$ cat src/rtl/yabot_pkg.sv
// Shared types and constants for the dwell driver slice.
package yabot_pkg;

    typedef enum logic [1:0] {
        LOW_IDLE  = 2'd0,
        HIGH_HOLD = 2'd1,
        HIGH_IDLE = 2'd2,
        LOW_HOLD  = 2'd3
    } dwell_state_t;

    localparam string MODE_LEVEL = "LEVEL";
    localparam string MODE_PULSE = "PULSE";

    function automatic int max_int(input int a, input int b);
        return (a > b) ? a : b;
    endfunction

endpackage

$ cat src/rtl/dwell_timer.sv
// Loadable down-counter with zero flag; holds at zero instead of wrapping.
module dwell_timer #(
    parameter int W = 4
) (
    input  logic         clk,
    input  logic         rst_n,
    input  logic         load,
    input  logic [W-1:0] load_val,
    output logic [W-1:0] cnt,
    output logic         zero
);

    // Load has priority; otherwise count down and stick at zero
    always_ff @(posedge clk or negedge rst_n) begin
        if (!rst_n)           cnt <= '0;
        else if (load)        cnt <= load_val;
        else if (cnt != '0)   cnt <= cnt - 1'b1;
    end

    assign zero = (cnt == '0);

endmodule

$ cat src/rtl/dwell_driver.sv
// Output dwell shaper: enforces minimum high/low times on out_data.
// Optional build macro DWELL_PENDING_EN adds a saturating queue of
// PULSE requests that arrive while a pulse is in progress.
module dwell_driver
    import yabot_pkg::*;
#(
    parameter int    HIGH_TIME = 1000,
    parameter int    LOW_TIME  = 1000,
    parameter string MODE      = "LEVEL",
    parameter int    PEND_W    = 4
) (
    input  logic clk,
    input  logic rst_n,
    input  logic in_data,
    output logic out_data,
    output logic busy,
    output logic drop
);

    localparam bit IS_PULSE = (MODE == MODE_PULSE);
    localparam int CW       = $clog2(max_int(HIGH_TIME, LOW_TIME) + 1);

    if (HIGH_TIME < 1 || LOW_TIME < 1 || PEND_W < 1 ||
        !(MODE == MODE_LEVEL || MODE == MODE_PULSE)) begin : g_param_err
        $error("dwell_driver: illegal parameter set");
    end

    dwell_state_t  state, state_nx;
    logic [CW-1:0] cnt, load_val;
    logic          load, zero;
    logic          restart;   // end of a low dwell: a new high may start now
    logic          pend_nz;

    dwell_timer #(.W(CW)) u_timer (
        .clk      (clk),
        .rst_n    (rst_n),
        .load     (load),
        .load_val (load_val),
        .cnt      (cnt),
        .zero     (zero)
    );

`ifdef DWELL_PENDING_EN
    localparam logic [PEND_W-1:0] PEND_MAX = '1;
    logic [PEND_W-1:0] pend, pend_nx;

    // Pending-pulse counter
    always_ff @(posedge clk or negedge rst_n) begin
        if (!rst_n) pend <= '0;
        else        pend <= pend_nx;
    end

    assign pend_nz = (pend != '0);
`else
    assign pend_nz = 1'b0;
`endif

    assign restart = (state == LOW_HOLD) && zero;

    // Next state, timer load and request bookkeeping
    always_comb begin
        state_nx = state;
        drop     = 1'b0;
`ifdef DWELL_PENDING_EN
        pend_nx  = pend;
`endif
        case (state)
            LOW_IDLE:  if (in_data) state_nx = HIGH_HOLD;
            HIGH_HOLD: if (zero) state_nx = (!IS_PULSE && in_data) ? HIGH_IDLE : LOW_HOLD;
            HIGH_IDLE: if (!in_data) state_nx = LOW_HOLD;
            LOW_HOLD:  if (zero) state_nx = (in_data || (IS_PULSE && pend_nz)) ? HIGH_HOLD : LOW_IDLE;
            default:   state_nx = LOW_IDLE;
        endcase

        if (IS_PULSE) begin
            // A strobe at the end of a low dwell is served directly (it takes
            // the slot a queued pulse would use, so the queue is unchanged).
            if (in_data && state != LOW_IDLE && !restart) begin
`ifdef DWELL_PENDING_EN
                if (pend == PEND_MAX) drop = 1'b1;
                else                  pend_nx = pend + 1'b1;
`else
                drop = 1'b1;
`endif
            end
`ifdef DWELL_PENDING_EN
            else if (!in_data && restart && pend_nz) begin
                pend_nx = pend - 1'b1;
            end
`endif
        end

        load     = (state_nx != state) && (state_nx == HIGH_HOLD || state_nx == LOW_HOLD);
        load_val = (state_nx == HIGH_HOLD) ? CW'(HIGH_TIME - 1) : CW'(LOW_TIME - 1);
    end

    // State register; out_data is registered from the next state so it never glitches
    always_ff @(posedge clk or negedge rst_n) begin
        if (!rst_n) begin
            state    <= LOW_IDLE;
            out_data <= 1'b0;
        end else begin
            state    <= state_nx;
            out_data <= (state_nx == HIGH_HOLD) || (state_nx == HIGH_IDLE);
        end
    end

    assign busy = (state != LOW_IDLE);

endmodule
$ cat config.mk
export PLATFORM = asap7
export DESIGN_NAME = dwell_driver
export DESIGN_NICKNAME = d
export VERILOG_FILES = /design/src/rtl/yabot_pkg.sv /design/src/rtl/dwell_timer.sv /design/src/rtl/dwell_driver.sv
export SDC_FILE = /design/constraint.sdc
export NUM_CORES = 1
export LEC_CHECK = 0
export ABC_CLOCK_PERIOD_IN_PS = 150
export BUFFER_PORTS_ARGS = -buffer_cell BUFx3_ASAP7_75t_R
export CAP_MARGIN = 15
export CORE_MARGIN = 1.5
export CORE_UTILIZATION = 55
export CORNER = BC
export CTS_BUF_LIST = BUFx4_ASAP7_75t_R
export CTS_CLUSTER_DIAMETER = 30
export DETAILED_ROUTE_END_ITERATION = 10
export GPL_ROUTABILITY_DRIVEN = 0
export MAX_ROUTING_LAYER = M5
export PLACE_DENSITY = 0.84
export SYNTH_ARGS = -nofsm -noshare
export SYNTH_HDL_FRONTEND = slang
export SYNTH_SLANG_ARGS = --single-unit
$ cat constraint.sdc
# times in ps, capacitances in fF
create_clock -name clk -period 150 [get_ports clk]
set_input_delay 37.5 -clock clk [delete_from_list [all_inputs] [get_ports clk]]
set_output_delay 37.5 -clock clk [all_outputs]
set_load 10 [all_outputs]
==> impl_metrics.yaml, run 1 <==
yosys:
  synth.cell_area_um2: 10.8
  yosysSeqAreaShare: 0.456
  synth.area.top_cells: "DFFASRHQNx1 46%, AO21x1 6.5%, AND3x1 5.7%"
  avgSynthCellArea_um2: 0.150
  ys_ff_latch: 13
  synth.top_cell.area_share: 0.456
  syn_inst: 72
  yosysWarnings: 1
  ys_types: 22
  yosys.area.top_type: "DFFASRHQNx1"
grt:
  globalRouteTotalUtil: 0.0607
  grt_overflow: 0
  grt_pass1_wl_um: 331
  grt_max_degree: 14
  first_global_vias: 731
routing:
  m4WireLength_um: 14
  route.detailed.drc: 0
  vias: 768
  wl_per_cell_um: 1.45
  wl_um: 203
  m2_length_um: 68
  detailedRoute.firstIterationViolations: 1
  wl_m3_um: 114
  dr.pass1.iters: 2
  antenna_left: 0
  via_per_inst: 5.49
layout:
  syn2layout_area_growth_pct: 36.4
  drive_gt1_frac: 0.418
  num-nets-final: 114
  insertedDiodeCount: 0
  final_cells: 140
  fillCellCount: 70
  final_area_um2: 14.8
clock_tree:
  numCtsBuffers: 3
  cts_tree: "done"
  h-tree-depth: 1
  clkLatencyLatePin_ps: 36
  path_clk_slew_ps: 13
  cts_root_buffer: "BUFx4"
  clockBufferDepth: 2
  cts_sinks: 13
job:
  drv_cap: 0
sta:
  fin_crit_sh: 1.09
  finalSetupViolCount: 9
  layout_setup_ws_ps: -14.2
  tightest_slew_ps: 34.8
  slew_headroom: 0.891
  fmax_ghz: 6.09
  setup-tns-final_ps: -27.0
  clock_skew_ps: 1.33
  whs_ps: 8.61
  fin_crit_ps: 164
  grt_setup_unrepaired: "yes"
  maxSlewViolCount: 0
  hold_violations: 0
power_and_ir_drop:
  power_w: 0.000711
  peakVddDrop_mv: 14.6
  p_per_area_nw_per_um2: 48200
  leakagePower_nw: 8.79
placed_design:
  hpwl_um: 151
  dp_cells: 130
  io_buffers: 4
  dpl-instance-area_um2: 13.7
setup_path:
  cp_max_fo: 2
  critical_path_required_ps: 113
  crit_type: "reg2out"
  start_kind: "flop"
  reg2reg_depth: 4
  end_kind: "output pin"
  worst_ep_arrival_time_ps: 127
die:
  num_io_pins: 6
  rows: 15
  initial_utilization: 0.611
  dieHeight_um: 7.44
  die_x_um: 7.44
  core-area_um2: 17.7
  die-area_um2: 55.3
status:
  violations: "negative setup slack"
  status: "complete, but fails checks"
min_path:
  min_path_type: "in2async"
placed cells by master, fill, tap and decap left out, types with 3 or more instances in the layout:
cell	instances
OR2x2	3
NOR2x1	6
AO21x1	7
BUFx4	4
AND3x1	7
OR3x1	3
INVx1	5
BUFx3	22
AOI21x1	4
DFFASRHQNx1	13
TIEHIx1	13
sequential cells by signal, summed over array words and instances (netlist names):
signal and cells:
state 2, u_timer.cnt 10, out_data 1
stage by stage:
stage | worst slack, ps | util
finish | -14.2 | 0.833
global route | -17.8 | 0.833
CTS | -13.6 | 0.828
detailed placement | -1.98 | 0.774
global placement | 0.184 | 0.774
floorplan | -17.6 | -
final cells by class:
| class | instances | area [µm²] | share of cell area |
|---|---|---|---|
| multi-input cells | 49 | 5.42 | 0.368 |
| flip-flops and latches | 13 | 4.93 | 0.334 |
| repair buffers | 25 | 2.29 | 0.155 |
| well taps | 30 | 0.875 | 0.0593 |
| tie cells | 14 | 0.612 | 0.0415 |
| clock buffers | 4 | 0.408 | 0.0277 |
| inverters | 5 | 0.219 | 0.0148 |
cells in the mapped netlist (all sizes together):
cell / count
OAI21: 2
TIELO: 1
AND4: 1
AND3: 8
INV: 5
AO21: 8
BUF: 3
OR3: 4
AND2: 3
NAND2: 3
OA21: 2
NOR2: 6
XNOR2: 3
AND5: 2
TIEHI: 1
DFFASRHQN: 13
OR2: 3
AOI21: 4
final timing paths:
check | start | to | slack, ps
max | state[1] | busy | -14
min | rst_n | u_timer.cnt[5] | 9
max reg2reg | u_timer.cnt[4] | u_timer.cnt[2] | -4
min reg2reg | u_timer.cnt[3] | u_timer.cnt[3] | 65
max in group asynchronous | rst_n | u_timer.cnt[2] | 129
min in group clk | in_data | out_data | 17
layer usage:
| metal | track usage | up-vias | part of all wire |
|---|---|---|---|
| M7 | - | - | 0 |
| M6 | - | 0 | 0 |
| M5 | 0.0213 | 0 | 0.025 |
| M4 | 0.00507 | 7 | 0.069 |
| M3 | 0.104 | 44 | 0.56 |
| M2 | 0.0943 | 415 | 0.33 |
| M1 | - | 302 | - |
logic make-up after synthesis:
logic type,count (synthesis),synth area share
xor+xnor,3,0.0458
buf+inv,8,0.0472
simple gates,30,0.295
other cells,2,0.00809
compound gates,16,0.148
flops,13,0.456
worst max-delay path, stage by stage (launching register included):
cell and delay [ps]:
DFFASRHQNx1 43, BUFx3 19, NAND2x2 8, BUFx6f 17
what timing repair did:
item	4_1_cts	5_1_grt
setup buffers	4	1
endpoints found under the hold margin	13	0
resized for setup	3	0
hold buffers	1	0
endpoints found under the setup margin	7	10
pin swaps	3	3
power breakdown:
part	internal [W]	switching [W]	leakage (nW)
Clock	0.0000634	0.0000427	0.304
Combinational	0.000197	0.000157	6.94
Sequential	0.000210	0.0000417	1.55
Total	0.000470	0.000241	8.79
No activity file was read; power rests on OpenSTA's default activity.
==> run 2, diff against run 1 <==
Settings changed: CORE_UTILIZATION 55 to 53, GPL_ROUTABILITY_DRIVEN 0 to unset, PLACE_DENSITY 0.84 to 0.81, RECOVER_POWER set to 50.
==> impl_metrics.yaml, run 2 (synthesized netlist as in run 1, its figures left out) <==
status:
  status: "complete, but fails checks"
  violations: "negative setup slack"
layout:
  largest_register: "u_timer.cnt"
  largest_reg_flops: 10
  final_util: 0.764
  layout_common_cells: "18 x BUFx3, 13 x DFFASRHQNx1, 13 x TIEHIx1, 7 x AND3x1, 7 x AO21x1"
  top_regs: "u_timer.cnt: 10 flops, state: 2 flops, out_data: 1 flops"
  insertedDiodeCount: 0
  num-nets-final: 113
  final_common_cell: "BUFx3"
  drive_gt1_frac: 0.413
  syn2layout_area_growth_pct: 36.8
  fillCellCount: 101
sta:
  fmax_ghz: 6.16
  fin_crit_sh: 1.08
  setup-tns-final_ps: -22.5
  slew_headroom: 0.872
  grt_setup_unrepaired: "yes"
  maxSlewViolCount: 0
  clock_skew_ps: 1.33
  finalSetupViolCount: 7
  layout_setup_ws_ps: -12.2
  hold_violations: 0
  fin_crit_ps: 162
  tightest_slew_ps: 40.8
  whs_ps: 13.9
placed_design:
  gp_congestion: 0.510
  io_buffers: 4
  hpwl_um: 142
setup_path:
  cp_max_fo: 2
  critical_path_required_ps: 113
  rr_endpoint: "u_timer.cnt[5]"
  reg2reg_depth: 6
  crit_type: "reg2out"
  end_kind: "output pin"
  rrSetupSlack_ps: -4
  r2r-start: "state[1]"
  worst_ep_arrival_time_ps: 125
  start_kind: "flop"
grt:
  grt_max_degree: 14
  grt_overflow: 0
  use_m2: 0.0977
  busiest_layer: "M2"
  grt_pass1_wl_um: 322
  first_global_vias: 681
  use_m3: 0.0854
  globalRouteTotalUtil: 0.0580
  m4_usage: 0.0151
die:
  die_x_um: 7.52
  core-area_um2: 19.4
  num_io_pins: 6
  rows: 16
  dieHeight_um: 7.52
  initial_utilization: 0.559
  die-area_um2: 56.5
routing:
  wl_per_cell_um: 1.35
  dr.pass1.iters: 2
  vias: 766
  antenna_left: 0
  via_per_inst: 5.43
  wl_um: 191
  detailedRoute.firstIterationViolations: 34
  route.detailed.drc: 0
clock_tree:
  cts_root_buffer: "BUFx4"
  clkLatencyLatePin_ps: 36
  cts_sinks: 13
  numCtsBuffers: 3
  h-tree-depth: 1
  path_clk_slew_ps: 13
  cts_tree: "done"
  clockBufferDepth: 2
power_and_ir_drop:
  p_per_area_nw_per_um2: 47800
  leakagePower_nw: 8.77
  peakVddDrop_mv: 15.0
  power_w: 0.000707
min_path:
  min_path_type: "in2async"
job:
  drv_cap: 0
## run 2: cell count changes in the layout (fill, tap and decap cells not counted)
cell / delta
BUFx6f: +1
BUFx2: +1
BUFx4f: +1
BUFx3: -4
## run 2: area by class of cell
class | count | area, µm² | share of cell area
sequential | 13 | 4.93 | 0.333
clock buffer | 4 | 0.408 | 0.0276
tie | 14 | 0.612 | 0.0414
timing repair buffer | 24 | 2.27 | 0.154
multi-input combinational | 49 | 5.42 | 0.367
inverter | 5 | 0.219 | 0.0148
tap | 32 | 0.933 | 0.0631
## run 2: report_power, final
group | internal [W] | switching (W) | leakage [nW]
Combinational | 0.000193 | 0.000156 | 6.91
Sequential | 0.000210 | 0.0000436 | 1.55
Clock | 0.0000634 | 0.0000423 | 0.304
## run 2: routing by layer
metal / part of all wire / wire length (µm)
M3: 0.49 / 94
M2: 0.37 / 71
M5: 0.031 / 6
M4: 0.094 / 18
M6: 0 / 0
M7: 0 / 0
## run 2: worst max-delay path, cell delays in order, from the launching register on
cell and delay (ps):
DFFASRHQNx1 44, BUFx3 19, NAND2x2 8, BUFx6f 16
## run 2: worst max-delay path by stage
stage	cells after the start	start	slack, ps	to
2_1_floorplan	5	u_timer.cnt[1]	-18	u_timer.cnt[8]
3_3_place_gp	4	u_timer.cnt[3]	-0.8	u_timer.cnt[8]
3_5_place_dp	4	u_timer.cnt[3]	-3	u_timer.cnt[8]
4_1_cts	3	state[1]	-12	busy
5_1_grt	3	state[1]	-16	busy
6_report	3	state[1]	-12	busy
## run 2: what timing repair did
item,4_1_cts,5_1_grt
cloned,0,0
hold buffers,1,0
resized for setup,3,1
endpoints found under the hold margin,13,0
setup buffers,5,0
pin swaps,5,0
endpoints found under the setup margin,12,10
## run 2: metrics by stage
step	setup slack, ps	std cells	instance area [µm²]
after CTS	-11.6	141	14.8
after global placement	-0.768	131	13.7
after floorplan	-17.6	84	11.4
final	-12.2	141	14.8
after global routing	-15.7	141	14.8
after detailed placement	-3.46	131	13.7
==> run 3, diff against run 2 <==
Settings changed: CORE_MARGIN 1.5 to unset.
==> impl_metrics.yaml, run 3 (synthesized netlist as in run 1, its figures left out) <==
sta:
  setup-tns-final_ps: -35.5
  finalSetupViolCount: 7
  fmax_ghz: 6.07
  clock_skew_ps: 1.54
  hold_violations: 0
  maxSlewViolCount: 0
  fin_crit_ps: 165
  layout_setup_ws_ps: -14.7
  tightest_slew_ps: 40.5
  fin_crit_sh: 1.10
  grt_setup_unrepaired: "yes"
  slew_headroom: 0.873
placed_design:
  io_buffers: 4
  dpl-instance-area_um2: 13.6
  hpwl_um: 141
  gp_congestion: 0.501
power_and_ir_drop:
  leakagePower_nw: 8.55
  p_per_area_nw_per_um2: 48400
  peakVddDrop_mv: 18.0
clock_tree:
  clkLatencyLatePin_ps: 37
  cts_sinks: 13
  h-tree-depth: 1
  numCtsBuffers: 3
  cts_tree: "done"
  cts_root_buffer: "BUFx4"
  path_clk_slew_ps: 13
  clockBufferDepth: 2
layout:
  insertedDiodeCount: 0
  register_area_um2: 4.93
  final_common_cell: "BUFx3"
  multiInputGateArea_um2: 5.42
  final_area_um2: 14.6
  largest_reg_flops: 10
  syn2layout_area_growth_pct: 35.3
  drive_gt1_frac: 0.417
  num-nets-final: 112
  largest_register: "u_timer.cnt"
  layout_common_cells: "19 x BUFx3, 13 x DFFASRHQNx1, 13 x TIEHIx1, 7 x AND3x1, 7 x AO21x1"
  top_regs: "u_timer.cnt: 10 flops, state: 2 flops, out_data: 1 flops"
  fillCellCount: 87
die:
  num_io_pins: 6
  die-area_um2: 42.5
  die_x_um: 6.52
  rows: 16
  core-area_um2: 19.4
  dieHeight_um: 6.52
  initial_utilization: 0.559
setup_path:
  end_kind: "output pin"
  reg2reg_depth: 6
  crit_type: "reg2out"
  start_kind: "flop"
  cp_max_fo: 2
  critical_path_required_ps: 113
  worst_ep_arrival_time_ps: 127
routing:
  antenna_left: 0
  detailedRoute.firstIterationViolations: 10
  dr.pass1.iters: 2
  wl_um: 192
  wl_per_cell_um: 1.37
  via_per_inst: 5.49
  vias: 768
  route.detailed.drc: 0
grt:
  globalRouteTotalUtil: 0.0858
  grt_max_degree: 14
  first_global_vias: 814
  grt_pass1_wl_um: 342
  grt_overflow: 0
min_path:
  min_path_type: "in2async"
job:
  drv_cap: 0
status:
  violations: "negative setup slack"
  status: "complete, but fails checks"
==> run 3: cell count changes in the layout (fill, tap and decap cells not counted), sizes merged <==
| cell | delta |
|---|---|
| BUF | -1 |
==> run 3: layout make-up <==
| cell class | count | area share |
|---|---|---|
| multi-input combinational | 49 | 0.371 |
| sequential | 13 | 0.337 |
| timing repair buffer | 23 | 0.143 |
| tap | 32 | 0.0637 |
| tie | 14 | 0.0418 |
| clock buffer | 4 | 0.0279 |
| inverter | 5 | 0.0159 |
==> run 3: critical path: stages (launching register included) <==
cell	delay, ps
DFFASRHQNx1	45
BUFx3	19
NAND2x2	8
BUFx6f	17
==> run 3: per-stage QoR <==
stage | setup slack (ps) | hold WS (ps) | util | power [W] | cells
floorplan | -17.6 | 20.6 | - | 0.000484 | 84
global placement | -0.763 | 41.9 | 0.704 | 0.000575 | 131
detailed placement | -2.54 | 42.0 | 0.704 | 0.000582 | 131
CTS | -14.0 | 8.81 | 0.756 | 0.000705 | 140
global route | -18.5 | 13.6 | 0.756 | 0.000729 | 140
finish | -14.7 | 13.1 | 0.756 | 0.000708 | 140
==> run 3: final timing paths <==
check,start,to,slack (ps)
max,state[1],busy,-15
min,rst_n,u_timer.cnt[5],13
max reg2reg,state[1],u_timer.cnt[5],-6
min reg2reg,u_timer.cnt[4],u_timer.cnt[4],64
max in group asynchronous,rst_n,u_timer.cnt[0],127
min in group clk,in_data,out_data,14
==> run 3: timing repair <==
item                       CTS  global route
setup endpoints to repair   10            12
resized for setup            4             1
setup buffers                4             0
pin swaps                    8             2
hold endpoints to repair    13             0
hold buffers                 1             0
==> run 3: power by group <==
group	leakage (nW)	total (W)	internal (W)	switching (W)
Clock	0.304	0.000107	0.0000634	0.0000431
Sequential	1.55	0.000251	0.000210	0.0000416
Combinational	6.70	0.000351	0.000192	0.000159
Total	8.55	0.000708	0.000465	0.000243
==> run 3: routing by layer <==
layer  wire length [µm]  vias up  part of all wire  global-route usage
M7                    0        -                 0                   -
M6                    0        0                 0                   -
M5                    7        0             0.036              0.0307
M4                   12       10             0.063              0.0160
M3                  100       35              0.52               0.137
M2                   72      426              0.38               0.138
M1                    -      297                 -                   -
